File: src/rtl/reg_fifo_write_arbiter.sv
// Round-robin, credit-gated write arbiter for the register-crossing FIFO.
// Several register-update sources share the FIFO write port. The FIFO sink has
// no back-pressure, so every push spends a credit. Credits come back as pulses
// from the read side, already synchronized into this clock domain.
//
// Handshake (per requester i): a word moves when req_valid[i] && req_ready[i]
// are both high at a rising clk edge. req_valid/req_data must stay stable until
// ready is seen. req_ready may rise in the same cycle valid first rises, and it
// never depends on any req_ready, so there is no combinational loop.
module reg_fifo_write_arbiter #(
    parameter int NUM_REQ    = 4,
    parameter int DATA_WIDTH = 32,
    parameter int CREDITS    = 5,
    parameter int CNT_WIDTH  = 3
) (
    input  logic                          clk,
    input  logic                          rst,
    input  logic [NUM_REQ-1:0]            req_valid,
    input  logic [NUM_REQ*DATA_WIDTH-1:0] req_data,
    output logic [NUM_REQ-1:0]            req_ready,
    input  logic                          enable,
    input  logic                          credit_return,
    output logic [DATA_WIDTH-1:0]         fifo_data,
    output logic                          fifo_valid,
    output logic [CNT_WIDTH-1:0]          credit_cnt,
    output logic [3:0]                    last_grant_id,
    output logic                          credit_err
);

    // Index of the most recent winner; the search starts just above it.
    logic [3:0]            rr_ptr;
    logic                  hi_found;
    logic [3:0]            hi_idx;
    logic                  lo_found;
    logic [3:0]            lo_idx;
    logic [3:0]            win_idx;
    logic                  can_grant;
    logic                  push;
    logic [NUM_REQ-1:0]    grant_vec;
    logic [DATA_WIDTH-1:0] win_data;

    // Round-robin search: lowest valid index above rr_ptr, else wrap to the
    // lowest valid index at or below rr_ptr.
    always_comb begin
        hi_found = 1'b0;
        hi_idx   = '0;
        lo_found = 1'b0;
        lo_idx   = '0;
        for (int i = NUM_REQ - 1; i >= 0; i--) begin
            if (req_valid[i] && (4'(i) > rr_ptr)) begin
                hi_found = 1'b1;
                hi_idx   = 4'(i);
            end
            if (req_valid[i] && (4'(i) <= rr_ptr)) begin
                lo_found = 1'b1;
                lo_idx   = 4'(i);
            end
        end
        win_idx = hi_found ? hi_idx : lo_idx;
    end

    // Grant only with a credit in hand, while enabled and out of reset.
    always_comb begin
        can_grant = enable && (credit_cnt != '0) && (hi_found || lo_found) && !rst;
        grant_vec = '0;
        win_data  = '0;
        for (int i = 0; i < NUM_REQ; i++) begin
            grant_vec[i] = can_grant && (win_idx == 4'(i));
            if (grant_vec[i]) begin
                win_data = req_data[i*DATA_WIDTH +: DATA_WIDTH];
            end
        end
        push      = |(grant_vec & req_valid);
        req_ready = grant_vec;
    end

    // Output register, round-robin pointer and credit accounting.
    always_ff @(posedge clk) begin
        if (rst) begin
            fifo_valid    <= 1'b0;
            fifo_data     <= '0;
            credit_cnt    <= CNT_WIDTH'(CREDITS);
            credit_err    <= 1'b0;
            rr_ptr        <= 4'(NUM_REQ - 1);
            last_grant_id <= '0;
        end else begin
            fifo_valid <= push;
            if (push) begin
                fifo_data     <= win_data;
                rr_ptr        <= win_idx;
                last_grant_id <= win_idx;
            end
            if (push && !credit_return) begin
                credit_cnt <= credit_cnt - CNT_WIDTH'(1);
            end else if (credit_return && !push) begin
                if (credit_cnt == CNT_WIDTH'(CREDITS)) begin
                    // Over-return: saturate and flag until the next reset.
                    credit_err <= 1'b1;
                end else begin
                    credit_cnt <= credit_cnt + CNT_WIDTH'(1);
                end
            end
        end
    end

endmodule

File: config.mk
export PLATFORM = asap7
export DESIGN_NAME = reg_fifo_write_arbiter
export DESIGN_NICKNAME = d
export VERILOG_FILES = /design/src/rtl/reg_fifo_write_arbiter.sv
export SDC_FILE = /design/constraint.sdc
export NUM_CORES = 1
export LEC_CHECK = 0
export ABC_AREA = 1
export BUFFER_PORTS_ARGS = -buffer_cell BUFx3_ASAP7_75t_R
export CAP_MARGIN = 20
export CORE_UTILIZATION = 40
export CORNER = WC
export DETAILED_ROUTE_END_ITERATION = 8
export PLACE_DENSITY = 0.77
export SLEW_MARGIN = 25
export SYNTH_ARGS = -nofsm -noshare
export SYNTH_HDL_FRONTEND = slang
export SYNTH_SLANG_ARGS = --single-unit
File: constraint.sdc
# times in ps, capacitances in fF
create_clock -name clk -period 590 [get_ports clk]
set_clock_uncertainty 10 [all_clocks]
set_input_delay 29.5 -clock clk [delete_from_list [all_inputs] [get_ports clk]]
set_output_delay 29.5 -clock clk [all_outputs]
set_load 0.5 [all_outputs]
File: asap7_excerpts/config.mk
# From asap7/config.mk (excerpt)
# The design's config.mk overrides what is set with ?=.
export DONT_USE_CELLS          = *x1p*_ASAP7* *xp*_ASAP7*
export DONT_USE_CELLS          += SDF* ICG*
export IO_PLACER_H             ?= M4
export IO_PLACER_V             ?= M5
export PLACE_DENSITY ?= 0.60
export MIN_ROUTING_LAYER       ?= M2
export MIN_CLK_ROUTING_LAYER   ?= M4
export MAX_ROUTING_LAYER       ?= M7
File: asap7_excerpts/tech.lef
# From asap7/lef/asap7_tech_1x_201209.lef (excerpt)
LAYER M2
  TYPE ROUTING ;
  DIRECTION HORIZONTAL ;
  WIDTH 0.018 ;
  PITCH 0.045 0.036 ;
END M2
LAYER M3
  TYPE ROUTING ;
  DIRECTION VERTICAL ;
  PITCH 0.036 ;
  WIDTH 0.018 ;
END M3
LAYER M4
  TYPE ROUTING ;
  DIRECTION HORIZONTAL ;
  PITCH 0.048 ;
  WIDTH 0.024 ;
END M4
LAYER M5
  TYPE ROUTING ;
  DIRECTION VERTICAL ;
  PITCH 0.048 ;
  WIDTH 0.024 ;
END M5
LAYER M6
  TYPE ROUTING ;
  DIRECTION HORIZONTAL ;
  PITCH 0.064 ;
  WIDTH 0.032 ;
END M6
LAYER M7
  TYPE ROUTING ;
  DIRECTION VERTICAL ;
  PITCH 0.064 ;
  WIDTH 0.032 ;
  TYPE ROUTING ;
  DIRECTION VERTICAL ;
END M7
# From asap7/lef/asap7sc7p5t_28_R_1x_220121a.lef (excerpt)
SITE asap7sc7p5t
  CLASS CORE ;
  SIZE 0.054 BY 0.270 ;
END asap7sc7p5t
File: asap7_excerpts/setRC.tcl
# From asap7/setRC.tcl (excerpt)
# Resistance in kohm and capacitance in fF, per um of wire. Final timing uses extracted values instead.
set_layer_rc -layer M2 -resistance 4.62311E-02 -capacitance 1.84542E-01
set_layer_rc -layer M3 -resistance 3.63251E-02 -capacitance 1.53955E-01
set_layer_rc -layer M4 -resistance 2.03083E-02 -capacitance 1.89434E-01
set_layer_rc -layer M5 -resistance 1.93005E-02 -capacitance 1.71593E-01
set_layer_rc -layer M6 -resistance 1.18619E-02 -capacitance 1.76146E-01
set_layer_rc -layer M7 -resistance 1.25311E-02 -capacitance 1.47030E-01
set_wire_rc -signal -resistance 3.23151E-02 -capacitance 1.73323E-01
set_wire_rc -clock -resistance 5.13971E-02 -capacitance 1.44549E-01
File: asap7_excerpts/cells.lib
/* Parts of the Liberty data used for synthesis and timing (excerpt, values as in the source). It
   holds, for a selection of cell families, the type with the most instances after synthesis (run
   1). Some cells of the worst setup path after synthesis (run 1) are included. Some of that path's
   arcs have their delay table, with only the index points near the path's slews and loads. The
   other tables are samples, cut to their first index points. Units and nominal conditions, the same
   in each file, are given once. Everything else is left out. */
/* asap7/lib/NLDM/asap7sc7p5t_AO_RVT_SS_nldm_211120.lib.gz */
library (asap7sc7p5t_AO_RVT_SS_nldm_211120) {
  delay_model : table_lookup;
  capacitive_load_unit (1,ff);
  leakage_power_unit : "1pW";
  time_unit : "1ps";
  voltage_unit : "1V";
  nom_temperature : 100;
  nom_voltage : 0.63;
  operating_conditions (PVT_0P63V_100C) {
    process : 1;
    temperature : 100;
    voltage : 0.63;
  }
  lu_table_template (delay_template_7x7_x1) {
    variable_1 : input_net_transition;
    variable_2 : total_output_net_capacitance;
  }
  cell (AOI21x1_ASAP7_75t_R) {
    area : 0.11664;
    leakage_power () {
      value : 1808.77;
    }
    pin (Y) {
      direction : output;
      function : "(!A1 * !B) + (!A2 * !B)";
      max_capacitance : 23.04;
      timing () {
        related_pin : "A2";
        timing_sense : negative_unate;
        timing_type : combinational;
        cell_rise (delay_template_7x7_x1) {
          index_1 ("20, 40");
          index_2 ("0.36, 0.72, 1.44, 2.88");
          values ( \
            "16.424, 18.8221, 23.4439, 32.6812", \
            "19.9613, 22.8421, 28.1972, 37.7186" \
          );
        }
      }
    }
    pin (A1) {
      direction : input;
      capacitance : 1.02945;
      rise_capacitance : 1.02081;
      fall_capacitance : 1.02945;
    }
    pin (A2) {
      direction : input;
      capacitance : 0.885352;
      rise_capacitance : 0.885352;
      fall_capacitance : 0.883103;
    }
    pin (B) {
      direction : input;
      capacitance : 1.06635;
      rise_capacitance : 1.06635;
      fall_capacitance : 1.06424;
    }
  }
}
/* asap7/lib/NLDM/asap7sc7p5t_INVBUF_RVT_SS_nldm_220122.lib.gz */
library (asap7sc7p5t_INVBUF_RVT_SS_nldm_211120) {
  lu_table_template (delay_template_7x7_x1) {
    variable_1 : input_net_transition;
    variable_2 : total_output_net_capacitance;
  }
  cell (BUFx2_ASAP7_75t_R) {
    area : 0.0729;
    leakage_power () {
      value : 1885.9;
    }
    pin (Y) {
      direction : output;
      function : "A";
      max_capacitance : 92.16;
    }
    pin (A) {
      direction : input;
      capacitance : 0.5065;
      rise_capacitance : 0.5065;
      fall_capacitance : 0.506375;
    }
  }
  cell (BUFx6f_ASAP7_75t_R) {
    area : 0.1458;
    pin (Y) {
      direction : output;
      function : "A";
      max_capacitance : 184.32;
      timing () {
        related_pin : "A";
        timing_sense : positive_unate;
        timing_type : combinational;
        cell_fall (delay_template_7x7_x1) {
          index_1 ("20, 40, 80");
          index_2 ("5.76, 11.52, 23.04");
          values ( \
            "32.1925, 37.8381, 47.8333", \
            "39.0962, 44.7122, 54.6717", \
            "49.4843, 55.4354, 65.6246" \
          );
        }
      }
    }
    pin (A) {
      direction : input;
      capacitance : 1.11924;
      rise_capacitance : 1.11924;
      fall_capacitance : 1.11802;
    }
  }
  cell (INVx1_ASAP7_75t_R) {
    area : 0.04374;
    leakage_power () {
      value : 707.158;
    }
    pin (Y) {
      direction : output;
      function : "!A";
      max_capacitance : 46.08;
      timing () {
        related_pin : "A";
        timing_sense : negative_unate;
        timing_type : combinational;
        cell_fall (delay_template_7x7_x1) {
          index_1 ("20, 40, 80, 160");
          index_2 ("0.72, 1.44, 2.88");
          values ( \
            "13.3213, 17.2632, 24.2587", \
            "17.9629, 23.5335, 31.9242", \
            "24.2246, 32.2549, 44.0278", \
            "32.7812, 43.8698, 60.0924" \
          );
        }
      }
    }
    pin (A) {
      direction : input;
      capacitance : 0.578766;
      rise_capacitance : 0.578766;
      fall_capacitance : 0.578112;
    }
  }
}
/* asap7/lib/NLDM/asap7sc7p5t_OA_RVT_SS_nldm_211120.lib.gz */
library (asap7sc7p5t_OA_RVT_SS_nldm_211120) {
  lu_table_template (delay_template_7x7_x1) {
    variable_1 : input_net_transition;
    variable_2 : total_output_net_capacitance;
  }
  cell (OAI21x1_ASAP7_75t_R) {
    area : 0.11664;
    pin (Y) {
      direction : output;
      function : "(!A1 * !A2) + (!B)";
      max_capacitance : 46.08;
      timing () {
        related_pin : "A2";
        timing_sense : negative_unate;
        timing_type : combinational;
        cell_fall (delay_template_7x7_x1) {
          index_1 ("10, 20, 40");
          index_2 ("0.72, 1.44");
          values ( \
            "12.3579, 15.5577", \
            "14.9205, 18.25", \
            "18.8855, 22.7291" \
          );
        }
      }
    }
    pin (A1) {
      direction : input;
      capacitance : 1.02824;
      rise_capacitance : 1.02824;
      fall_capacitance : 1.01848;
    }
    pin (A2) {
      direction : input;
      capacitance : 0.874367;
      rise_capacitance : 0.874367;
      fall_capacitance : 0.872499;
    }
    pin (B) {
      direction : input;
      capacitance : 1.16756;
      rise_capacitance : 1.16664;
      fall_capacitance : 1.16756;
    }
  }
}
/* asap7/lib/NLDM/asap7sc7p5t_SEQ_RVT_SS_nldm_220123.lib */
library (asap7sc7p5t_SEQ_RVT_SS_nldm_220123) {
  lu_table_template (delay_template_7x7) {
    variable_1 : input_net_transition;
    variable_2 : total_output_net_capacitance;
  }
  cell (DFFHQNx1_ASAP7_75t_R) {
    area : 0.2916;
    leakage_power () {
      value : 3148.24;
    }
    pin (QN) {
      direction : output;
      function : "IQN";
      max_capacitance : 46.08;
      timing () {
        related_pin : "CLK";
        timing_sense : non_unate;
        timing_type : rising_edge;
        cell_rise (delay_template_7x7) {
          index_1 ("5, 10, 20");
          index_2 ("2.88, 5.76");
          values ( \
            "89.0468, 110.158", \
            "90.8545, 111.962", \
            "94.5251, 115.641" \
          );
        }
      }
    }
    pin (CLK) {
      direction : input;
      capacitance : 0.446638;
      rise_capacitance : 0.446567;
      fall_capacitance : 0.446638;
    }
    pin (D) {
      direction : input;
      capacitance : 0.524726;
      rise_capacitance : 0.524726;
      fall_capacitance : 0.518657;
    }
    ff (IQN,IQNN) {
      clocked_on : "CLK";
      next_state : "!D";
    }
  }
}
/* asap7/lib/NLDM/asap7sc7p5t_SIMPLE_RVT_SS_nldm_211120.lib.gz */
library (asap7sc7p5t_SIMPLE_RVT_SS_nldm_211120) {
  lu_table_template (delay_template_7x7_x1) {
    variable_1 : input_net_transition;
    variable_2 : total_output_net_capacitance;
  }
  power_lut_template (power_template_7x7_x1) {
    variable_1 : input_transition_time;
    variable_2 : total_output_net_capacitance;
  }
  cell (NAND2x1_ASAP7_75t_R) {
    area : 0.08748;
    pin (Y) {
      direction : output;
      function : "(!A) + (!B)";
      max_capacitance : 46.08;
      timing () {
        related_pin : "B";
        timing_sense : negative_unate;
        timing_type : combinational;
        cell_rise (delay_template_7x7_x1) {
          index_1 ("20, 40, 80");
          index_2 ("0.72, 1.44, 2.88, 5.76");
          values ( \
            "17.548, 22.3197, 31.8669, 50.5575", \
            "23.1055, 29.3877, 39.2225, 57.8283", \
            "30.7731, 39.3122, 52.6255, 72.7843" \
          );
        }
      }
    }
    pin (A) {
      direction : input;
      capacitance : 0.924899;
      rise_capacitance : 0.924899;
      fall_capacitance : 0.89242;
    }
    pin (B) {
      direction : input;
      capacitance : 0.924444;
      rise_capacitance : 0.924352;
      fall_capacitance : 0.924444;
    }
  }
  cell (NOR3x1_ASAP7_75t_R) {
    area : 0.16038;
    leakage_power () {
      value : 1710.42;
    }
    pin (Y) {
      direction : output;
      function : "(!A * !B * !C)";
      max_capacitance : 46.08;
      timing () {
        related_pin : "B";
        timing_sense : negative_unate;
        timing_type : combinational;
        cell_fall (delay_template_7x7_x1) {
          index_1 ("10, 20, 40");
          index_2 ("0.72, 1.44");
          values ( \
            "15.9995, 19.7316", \
            "19.6017, 23.2629", \
            "26.3265, 30.6084" \
          );
        }
      }
      internal_power () {
        related_pin : "C";
        rise_power (power_template_7x7_x1) {
          index_1 ("5, 10");
          index_2 ("0.72, 1.44, 2.88");
          values ( \
            "0.451113, 0.451246, 0.451678", \
            "0.449925, 0.450946, 0.451838" \
          );
        }
      }
    }
    pin (A) {
      direction : input;
      capacitance : 1.23665;
      rise_capacitance : 1.23665;
      fall_capacitance : 1.23195;
    }
    pin (B) {
      direction : input;
      capacitance : 1.19875;
      rise_capacitance : 1.16281;
      fall_capacitance : 1.19875;
    }
    pin (C) {
      direction : input;
      capacitance : 1.15363;
      rise_capacitance : 1.11065;
      fall_capacitance : 1.15363;
    }
  }
}
== Cells and area after synthesis (run 1), for the excerpt's cell types ==
Cells by type
  INVx1: count 147, total area 6.430 µm²
  NOR3x1: count 129, total area 20.689 µm²
  AOI21x1: count 68, total area 7.932 µm²
  DFFHQNx1: count 41, total area 11.956 µm²
  BUFx2: count 21, total area 1.531 µm²
  NAND2x1: count 12, total area 1.050 µm²
  BUFx6f: count 11, total area 1.604 µm²
  OAI21x1: count 9, total area 1.050 µm²
  types not in the excerpt (11): count 75, total area 6.794 µm²
  all cells: count 513, total area 59.034 µm²

== Cell delays on the worst setup path before layout (run 1) ==
No wires, ideal clock.
Launch
  path type: flip-flop to flip-flop
  clock arrival at the launching flip-flop: 0.0 ps
Arcs
  DFFHQNx1: timing arc CLK to QN, transitions rise to rise, input slew 0.0 ps, load 3.38 fF, arc delay 90.9 ps
  INVx1: timing arc A to Y, transitions rise to fall, input slew 65.6 ps, load 1.81 fF, arc delay 31.8 ps
  NAND2x1: timing arc B to Y, transitions fall to rise, input slew 33.7 ps, load 2.04 fF, arc delay 31.2 ps
  OAI21x1: timing arc A2 to Y, transitions rise to fall, input slew 39.7 ps, load 0.88 fF, arc delay 19.7 ps
  AOI21x1: timing arc A2 to Y, transitions fall to rise, input slew 20.7 ps, load 1.12 fF, arc delay 21.5 ps
  BUFx6f: timing arc A to Y, transitions rise to rise, input slew 28.9 ps, load 6.78 fF, arc delay 34.0 ps
  NOR2x2: timing arc B to Y, transitions rise to fall, input slew 22.6 ps, load 3.74 fF, arc delay 22.4 ps
  BUFx6f: timing arc A to Y, transitions fall to fall, input slew 34.6 ps, load 11.43 fF, arc delay 42.8 ps
  BUFx6f: timing arc A to Y, transitions fall to fall, input slew 26.6 ps, load 12.32 fF, arc delay 40.8 ps
  NOR3x1: timing arc A to Y, transitions fall to rise, input slew 27.9 ps, load 1.16 fF, arc delay 22.3 ps
  NOR3x1: timing arc B to Y, transitions rise to fall, input slew 37.2 ps, load 0.88 fF, arc delay 26.3 ps
  AOI21x1: timing arc A2 to Y, transitions fall to rise, input slew 27.1 ps, load 0.52 fF, arc delay 18.9 ps
End of the path
  arrival time: 402.6 ps
  required time: 550.0 ps
  path slack: 147.4 ps

==> impl_metrics.py, run 1 <==
metrics = {
    "logic_synthesis": {
        "yosysWarnings": 1,
        "seq_area_frac_synth": 0.203,
        "syn_avg_cell_area_um2": 0.115,
        "synth_area_um2": 59.0,
        "synth.top_cell.area_share": 0.350,
        "ys_seq_elements": 41,
        "synthCells": 513,
        "synthTopCellsByArea": "NOR3x1 35%, DFFHQNx1 20%, AOI21x1 13%",
        "yosys.cell_types.count": 19,
        "yosysTopAreaCell": "NOR3x1",
    },
    "global_routing": {
        "grt_max_degree": 43,
        "top_usage_layer": "M3",
        "grt.m4_usage": 0.0322,
        "grt_pass1_wl_um": 2360,
        "grt_pass1_vias": 5401,
        "grt_util_m3": 0.194,
        "m2_usage": 0.179,
        "track_usage": 0.0914,
        "gr-total-overflow": 0,
    },
    "floorplan": {
        "rows": 44,
        "ios": 181,
        "die_w_um": 14.1,
        "start_util": 0.411,
        "dieArea_um2": 200,
        "core_area_um2": 144,
        "fp.dieH_um": 14.1,
    },
    "cts": {
        "cts_tree": "done",
        "cts_sinks": 41,
        "path_clk_slew_ps": 38,
        "cts_buffer_depth": 2,
        "clock_latency_ps": 83,
        "cts_setup_buffers": 0,
        "root_buffer": "BUFx4",
        "htreeDepth": 2,
        "cts-buffers-inserted": 5,
    },
    "timing": {
        "fin_crit_sh": 0.958,
        "setup_viol": 0,
        "worst_pin_slew_ps": 205,
        "hold_slack_ps": -0.692,
        "tns_ps": 0,
        "fin_ws_ps": 24.8,
        "period_minus_slack_ps": 565,
        "hold_viol": 1,
        "relSlewSlack": 0.360,
        "max_freq_mhz": 1770,
        "maxSlewViolCount": 0,
        "rsz0062_at_grt": "false",
    },
    "drt": {
        "wire_per_inst_um": 1.71,
        "vias": 5146,
        "drt_first_pass_iters": 3,
        "drt-total-wl_um": 1470,
        "antenna_left": 0,
        "drt-initial-drc-count": 81,
        "drc_errors": 0,
        "via_per_inst": 6.02,
    },
    "worst_setup_path": {
        "crit_path_end_kind": "output pin",
        "r2r_start": "rr_ptr[1]",
        "cp.required_ps": 551,
        "crit_type": "flop to output pin",
        "rr_worst_depth": 11,
        "r2r_end": "fifo_data[5]",
        "crit_path_start": "rr_ptr[1]",
        "endpoint": "req_ready[2]",
        "arrival_ps": 526,
        "worst-path-max-fanout": 33,
        "critPathLaunchType": "flop",
        "reg2reg_slack_ps": 50,
    },
    "power_and_ir_drop": {
        "max-vdd-ir-drop_v": 0.000921,
        "powerDensity_mw_per_mm2": 2580,
        "p_leak_nw": 1000,
    },
    "final_layout": {
        "final_layout_size_suffix_gt1_frac": 0.404,
        "n_fill_cell": 716,
        "fin_util": 0.575,
        "antenna_cells": 0,
        "multi_input_area_um2": 36.6,
        "num-nets-final": 902,
        "syn_to_final_growth_pct": 40.0,
        "register_area_um2": 12.0,
    },
    "job": {
        "cap_violations": 0,
    },
    "placement": {
        "io_buffers": 178,
        "dp_hpwl_um": 1120,
        "place.gp.congestion": 0.547,
        "dp_slack_ps": 82.1,
    },
    "run_status": {
        "violations": "hold timing",
        "status": "complete, but fails checks",
    },
    "worst_hold_path": {
        "hold_depth": 5,
        "hp-class": "input pin to flop",
    },
}
synth_stat cells (all sizes together):
library cell    n
AND2            6
AND3            1
AO21           36
AOI21          68
BUF            40
DFFHQN         41
INV           149
NAND2          12
NOR2           17
NOR3          129
OA21            3
OA211           1
OAI21           9
TIELO           1
power breakdown:
group / internal [W] / leakage (nW) / switching (W)
clock network: 0.0000223 / 16.3 / 0.0000223
registers: 0.0000710 / 114 / 0.00000324
logic: 0.0000435 / 873 / 0.0000495
total: 0.000137 / 1000 / 0.0000750
metrics by stage:
step                instance area, µm²  power, W  instances
floorplan                         59.1  0.000135        514
global placement                  74.9  0.000161        754
detailed placement                74.9  0.000162        754
CTS                               82.6  0.000214        855
global route                      82.6  0.000221        855
finish                            82.6  0.000213        855
how the worst min path moves through the flow:
stage | startpoint | end | slack, ps
global placement | req_data[9] | fifo_data[9] | 58
CTS | req_data[34] | fifo_data[2] | 1
floorplan | req_data[13] | fifo_data[13] | 33
finish | req_data[34] | fifo_data[2] | -0.7
global route | req_data[34] | fifo_data[2] | 3
detailed placement | req_data[15] | fifo_data[15] | 59
area by class of cell:
class / instances / share of cell area
clock buffers: 8 / 0.0115
inverters: 149 / 0.0796
multi-input cells: 282 / 0.443
flip-flops and latches: 41 / 0.145
well taps: 88 / 0.0311
tie cells: 2 / 0.00106
repair buffers: 285 / 0.289
cells in the final DEF, fill, tap and decap left out:
master / instances
BUFx5: 2
OAI21x1: 9
TIELOx1: 2
INVx2: 2
AOI21x1: 68
INVx1: 146
BUFx4f: 2
AND3x1: 1
AO21x1: 36
OA211x2: 1
NAND2x1: 12
OA21x2: 3
NOR2x2: 4
AND2x2: 6
NOR2x1: 13
INVx3: 1
BUFx2: 98
BUFx4: 6
BUFx10: 1
BUFx6f: 5
DFFHQNx1: 41
NOR3x1: 129
BUFx3: 179
cell families (layout without fill, tap and decap cells):
family | Yosys count | in the layout | share of synthesized area
buffers and inverters | 189 | 442 | 0.176
and+or+nand+nor | 165 | 165 | 0.408
AOI/OAI and AO/OA | 117 | 117 | 0.213
DFF | 41 | 41 | 0.203
other | 1 | 2 | 0.000741
what timing repair did:
action / CTS / global route
setup endpoints to repair: 0 / 1
gates resized for setup: 0 / 1
endpoints found under the hold margin: 33 / 0
hold buffers: 93 / 0
per-layer routing:
metal	wire length (µm)	vias to the layer above
M4	146	102
M5	98	0
M1	-	2100
M3	716	316
M6	0	0
M7	0	-
M2	503	2628
worst max-delay path, stage by stage (launching register included):
cell      delay (ps)
DFFHQNx1         120
INVx1             31
NAND2x1           35
OAI21x1           21
AOI21x1           31
BUFx4            115
NOR2x1            46
BUFx3             37
sequential cells by signal (all words and copies together) (netlist names):
register,count
last_grant_id,2
credit_cnt,3
credit_err,1
fifo_data,32
rr_ptr,2
fifo_valid,1
(Power assumes the default switching activity.)
==> run 2: changes to the inputs <==
clock period = 560 ps   (was 590 ps; I/O delays follow)
==> impl_metrics.py, run 2 (synthesis gave the netlist of run 1 again) <==
metrics = {
    "floorplan": {
        "core_area_um2": 144,
        "fp.dieH_um": 14.1,
        "rows": 44,
        "start_util": 0.411,
        "ios": 181,
        "die_w_um": 14.1,
        "dieArea_um2": 200,
    },
    "drt": {
        "wire_per_inst_um": 1.70,
        "wirelength_m2_um": 476,
        "drt-total-wl_um": 1450,
        "drt-initial-drc-count": 49,
        "vias": 5105,
        "drc_errors": 0,
        "m3_wirelength_um": 706,
        "via_per_inst": 5.96,
        "drt_first_pass_iters": 3,
        "wl_m4_um": 156,
        "antenna_left": 0,
    },
    "cts": {
        "cts_tree": "done",
        "cts_setup_buffers": 0,
        "root_buffer": "BUFx4",
        "cts_buffer_depth": 2,
        "htreeDepth": 2,
        "cts-buffers-inserted": 5,
        "path_clk_slew_ps": 37,
        "clock_latency_ps": 82,
        "cts_sinks": 41,
    },
    "worst_setup_path": {
        "crit_path_start": "rr_ptr[1]",
        "crit_path_end_kind": "output pin",
        "rr_worst_depth": 11,
        "slowest_stage": "DFFHQNx1",
        "r2r_start": "rr_ptr[1]",
        "crit_buf_inv": 3,
        "cp.required_ps": 522,
        "arrival_ps": 500,
        "critPathLaunchType": "flop",
        "cp.depth": 7,
        "slowest_delay_ps": 118,
        "crit_family": "buffers and inverters",
        "r2r_end": "fifo_data[3]",
        "worst-path-max-fanout": 33,
        "path_cells": "INVx1 > NAND2x1 > OAI21x1 > AOI21x1 > BUFx6f > NOR2x1 > BUFx3",
        "crit_type": "flop to output pin",
        "reg2reg_slack_ps": 29,
    },
    "timing": {
        "rsz0062_at_grt": "false",
        "setup_viol": 0,
        "period_minus_slack_ps": 538,
        "maxSlewViolCount": 0,
        "hold_slack_ps": -1.87,
        "max_freq_mhz": 1860,
        "tns_ps": 0,
        "fin_crit_sh": 0.961,
        "hold_viol": 1,
        "relSlewSlack": 0.359,
        "worst_pin_slew_ps": 205,
    },
    "power_and_ir_drop": {
        "p_leak_nw": 1020,
        "max-vdd-ir-drop_v": 0.000949,
        "powerDensity_mw_per_mm2": 2620,
    },
    "global_routing": {
        "grt_max_degree": 67,
        "gr-total-overflow": 0,
        "grt_pass1_vias": 5413,
        "track_usage": 0.0912,
        "grt_pass1_wl_um": 2370,
    },
    "final_layout": {
        "reg_top3": "fifo_data (32), credit_cnt (3)",
        "final_area_um2": 83.1,
        "final_cell_mix": "178 x BUFx3, 146 x INVx1, 129 x NOR3x1, 99 x BUFx2, 68 x AOI21x1",
        "antenna_cells": 0,
        "layout_commonest_cell": "BUFx3",
        "syn_to_final_growth_pct": 40.7,
        "n_fill_cell": 731,
        "fin_util": 0.578,
        "largest_reg_flops": 32,
        "multi_input_area_um2": 36.6,
        "final_layout_size_suffix_gt1_frac": 0.406,
        "top_register": "fifo_data",
        "num-nets-final": 905,
        "register_area_um2": 12.0,
        "stdcell_count": 857,
    },
    "placement": {
        "dp_cells": 754,
        "post_dp_cell_area_um2": 75.0,
        "dp_hpwl_um": 1100,
        "io_buffers": 178,
        "place.gp.congestion": 0.559,
    },
    "worst_hold_path": {
        "hold_depth": 5,
        "hold_end": "fifo_data[15]",
        "worstHoldStart": "req_data[47]",
        "hp-class": "input pin to flop",
    },
    "job": {
        "cap_violations": 0,
    },
    "run_status": {
        "violations": "hold timing",
        "status": "complete, but fails checks",
    },
}
## run 2: changes by cell type in the layout (fill, tap and decap cells not counted)
cell	change
BUFx16f	+1
BUFx2	+1
BUFx3	-1
BUFx4	-1
BUFx6f	+3
BUFx10	-1
## run 2: tightest hold or removal path: cells and delay by family
kind | cells | cell delay [ps]
AND/OR/NAND/NOR | 2 | 38
AO/OA/AOI/OAI | 1 | 15
buffers and inverters | 2 | 35
## run 2: per-layer routing
metal | GRT usage | up-vias | part of all wire
M1 | - | 2105 | -
M2 | 0.173 | 2592 | 0.33
M3 | 0.194 | 307 | 0.49
M4 | 0.0346 | 101 | 0.11
M5 | 0.0420 | 0 | 0.078
M6 | 0 | 0 | 0
M7 | 0 | - | 0
## run 2: cell type report
cell class / instances / share of cell area
inverters: 149 / 0.0792
multi-input cells: 282 / 0.441
repair buffers: 288 / 0.296
clock buffers: 7 / 0.00843
well taps: 88 / 0.0309
flip-flops and latches: 41 / 0.144
tie cells: 2 / 0.00105
## run 2: worst max path at each step
stage | endpoint | slack (ps)
after floorplan | fifo_data[0] | 117
after global placement | fifo_data[15] | 70
after detailed placement | fifo_data[5] | 63
after CTS | req_ready[1] | 5
after global routing | req_ready[1] | 2
final | req_ready[2] | 22
## run 2: per-stage QoR
stage / setup slack (ps) / hold slack [ps] / total power [W]
after floorplan: 117 / 31.8 / 0.000143
after global placement: 70.3 / 56.4 / 0.000170
after detailed placement: 62.7 / 57.9 / 0.000172
after CTS: 4.67 / 0.673 / 0.000218
after global routing: 1.81 / 2.12 / 0.000225
final: 21.7 / -1.87 / 0.000218
## run 2: timing repair
item                                   4_1_cts  5_1_grt
pin swaps                                    0        0
resized for setup                            3        4
hold buffers                                95        0
setup endpoints to repair                    2        2
endpoints found under the hold margin       33        0
## run 2: power by group
part	internal, W	leakage [nW]	total [W]	switching, W
clock network	0.0000165	11.1	0.0000389	0.0000223
registers	0.0000748	114	0.0000784	0.00000342
logic	0.0000472	891	0.000101	0.0000524
==> run 3: changes to the inputs <==
CTS_BUF_LIST = BUFx2_ASAP7_75t_R   (was unset)
clock period = 530 ps   (was 560 ps; I/O delays follow)
==> impl_metrics.py, run 3 (synthesis gave the netlist of run 1 again) <==
metrics = {
    "timing": {
        "max_freq_mhz": 1960,
        "maxSlewViolCount": 0,
        "rsz0062_at_grt": "false",
        "fin_crit_sh": 0.962,
        "hold_slack_ps": 11.7,
        "relSlewSlack": 0.361,
        "hold_viol": 0,
        "tns_ps": 0,
        "worst_pin_slew_ps": 204,
        "setup_viol": 0,
        "period_minus_slack_ps": 510,
        "fin_ws_ps": 20.0,
    },
    "final_layout": {
        "syn_to_final_growth_pct": 40.9,
        "top_register": "fifo_data",
        "stdcell_count": 864,
        "num-nets-final": 912,
        "reg_top3": "fifo_data (32), credit_cnt (3)",
        "largest_reg_flops": 32,
        "final_layout_size_suffix_gt1_frac": 0.411,
        "antenna_cells": 0,
        "final_cell_mix": "180 x BUFx3, 146 x INVx1, 129 x NOR3x1, 112 x BUFx2, 68 x AOI21x1",
        "fin_util": 0.579,
        "layout_commonest_cell": "BUFx3",
    },
    "global_routing": {
        "track_usage": 0.0907,
        "grt_pass1_vias": 5425,
        "gr-total-overflow": 0,
        "grt_max_degree": 38,
        "grt_pass1_wl_um": 2340,
    },
    "power_and_ir_drop": {
        "p_leak_nw": 1020,
        "powerDensity_mw_per_mm2": 2670,
        "internal-power_w": 0.000139,
        "max-vdd-ir-drop_v": 0.000894,
        "sw_frac_of_total": 0.370,
        "power_frac_seq": 0.370,
        "p_comb_frac": 0.483,
        "pwr-share-clk": 0.147,
        "p_sw_w": 0.0000822,
    },
    "floorplan": {
        "die_w_um": 14.1,
        "ios": 181,
        "rows": 44,
        "start_util": 0.411,
        "core_area_um2": 144,
        "fp.dieH_um": 14.1,
        "dieArea_um2": 200,
    },
    "cts": {
        "cts-buffers-inserted": 5,
        "path_clk_slew_ps": 56,
        "cts_buffer_depth": 2,
        "cts_sinks": 41,
        "htreeDepth": 2,
        "root_buffer": "BUFx2",
        "clock_latency_ps": 81,
        "cts_tree": "done",
    },
    "worst_hold_path": {
        "hp-class": "input pin to flop",
    },
    "drt": {
        "drc_errors": 0,
        "wire_per_inst_um": 1.70,
        "via_per_inst": 5.94,
        "drt-initial-drc-count": 63,
        "drt-total-wl_um": 1470,
        "drt_first_pass_iters": 3,
        "wirelength_m2_um": 480,
        "vias": 5135,
        "antenna_left": 0,
        "wl_m4_um": 163,
        "m3_wirelength_um": 731,
    },
    "worst_setup_path": {
        "crit_path_start": "rr_ptr[1]",
        "rr_worst_depth": 10,
        "r2r_start": "rr_ptr[1]",
        "arrival_ps": 474,
        "reg2reg_slack_ps": 36,
        "path_cells": "NAND2x1 > NOR2x1 > OAI21x1 > BUFx6f > NOR2x1 > BUFx3",
        "critPathLaunchType": "flop",
        "crit_buf_inv": 2,
        "crit_top_cell": "NOR2x1",
        "endpoint": "req_ready[1]",
        "cp.depth": 6,
        "worst-path-max-fanout": 18,
        "crit_path_end_kind": "output pin",
        "r2r_end": "fifo_data[21]",
        "crit_type": "flop to output pin",
        "slowest_stage": "DFFHQNx1",
        "cp.required_ps": 494,
        "crit_family": "simple AND/OR/NAND/NOR gates",
        "slowest_delay_ps": 117,
    },
    "job": {
        "cap_violations": 0,
    },
    "placement": {
        "dp_slack_ps": 29.1,
        "place.gp.congestion": 0.561,
        "dp_hpwl_um": 1120,
        "io_buffers": 178,
        "dp_cells": 752,
    },
    "run_status": {
        "status": "completed",
    },
}
==> run 3: cell count changes in the layout (fill, tap and decap cells not counted) <==
cell,before,now
BUFx2,99,112
BUFx16f,1,0
BUFx10,0,2
BUFx5,2,1
BUFx6f,8,5
BUFx4f,2,0
BUFx3,178,180
BUFx8,0,1
INVx2,2,3
BUFx4,5,0
==> run 3: layer usage <==
metal | GRT usage | part of all wire | vias to the layer above
M1 | - | - | 2119
M2 | 0.170 | 0.33 | 2584
M3 | 0.199 | 0.50 | 326
M4 | 0.0356 | 0.11 | 106
M5 | 0.0355 | 0.064 | 0
M6 | 0 | 0 | 0
M7 | 0 | 0 | -
==> run 3: cell type report <==
cell class | instances | area [µm²]
clock buffer | 6 | 0.437
clock inverter | 1 | 0.0583
fill | 702 | 60.5
inverter | 149 | 6.58
multi-input combinational | 282 | 36.6
sequential | 41 | 12.0
tap | 88 | 2.57
tie | 2 | 0.0875
timing repair buffer | 295 | 24.9
==> run 3: worst min-delay path by stage <==
| stage | slack [ps] | to | startpoint | cells past startpoint |
|---|---|---|---|---|
| global placement | 55 | fifo_data[19] | req_data[19] | 3 |
| global route | 5 | fifo_valid | req_valid[3] | 4 |
| floorplan | 30 | fifo_data[13] | req_data[13] | 2 |
| detailed placement | 56 | fifo_data[10] | req_data[10] | 3 |
| finish | 12 | fifo_valid | req_valid[3] | 4 |
| CTS | 2 | fifo_valid | req_valid[1] | 4 |
==> run 3: metrics by stage <==
| step | cell area [µm²] | power (W) |
|---|---|---|
| after detailed placement | 74.8 | 0.000180 |
| final | 83.2 | 0.000222 |
| after CTS | 82.9 | 0.000223 |
| after global routing | 83.2 | 0.000231 |
| after floorplan | 59.1 | 0.000151 |
| after global placement | 74.8 | 0.000179 |
==> run 3: worst reg2reg max path, stage by stage, from the launching register on <==
cell and delay, ps:
DFFHQNx1 118, INVx1 29, NAND2x1 34, OAI21x1 22, AOI21x1 33, NOR2x2 33, BUFx6f 69, NOR3x1 45
NOR3x1 31, AOI21x1 22, BUFx2 29
==> run 3: timing repair <==
action	CTS	global route
hold buffers	98	1
setup buffers	5	1
hold endpoints to repair	33	1
endpoints found under the setup margin	3	17
pin swaps	0	0
resized for setup	8	6
==> run 3: power groups by stage <==
| stage | Clock, W | Sequential [W] | Combinational (W) |
|---|---|---|---|
| 2_1_floorplan | 0 | 0.0000849 | 0.0000658 |
| 3_3_place_gp | 0 | 0.0000855 | 0.0000934 |
| 3_5_place_dp | 0 | 0.0000856 | 0.0000945 |
| 4_1_cts | 0.0000339 | 0.0000822 | 0.000107 |
| 5_1_grt | 0.0000361 | 0.0000826 | 0.000113 |
| 6_report | 0.0000325 | 0.0000822 | 0.000107 |
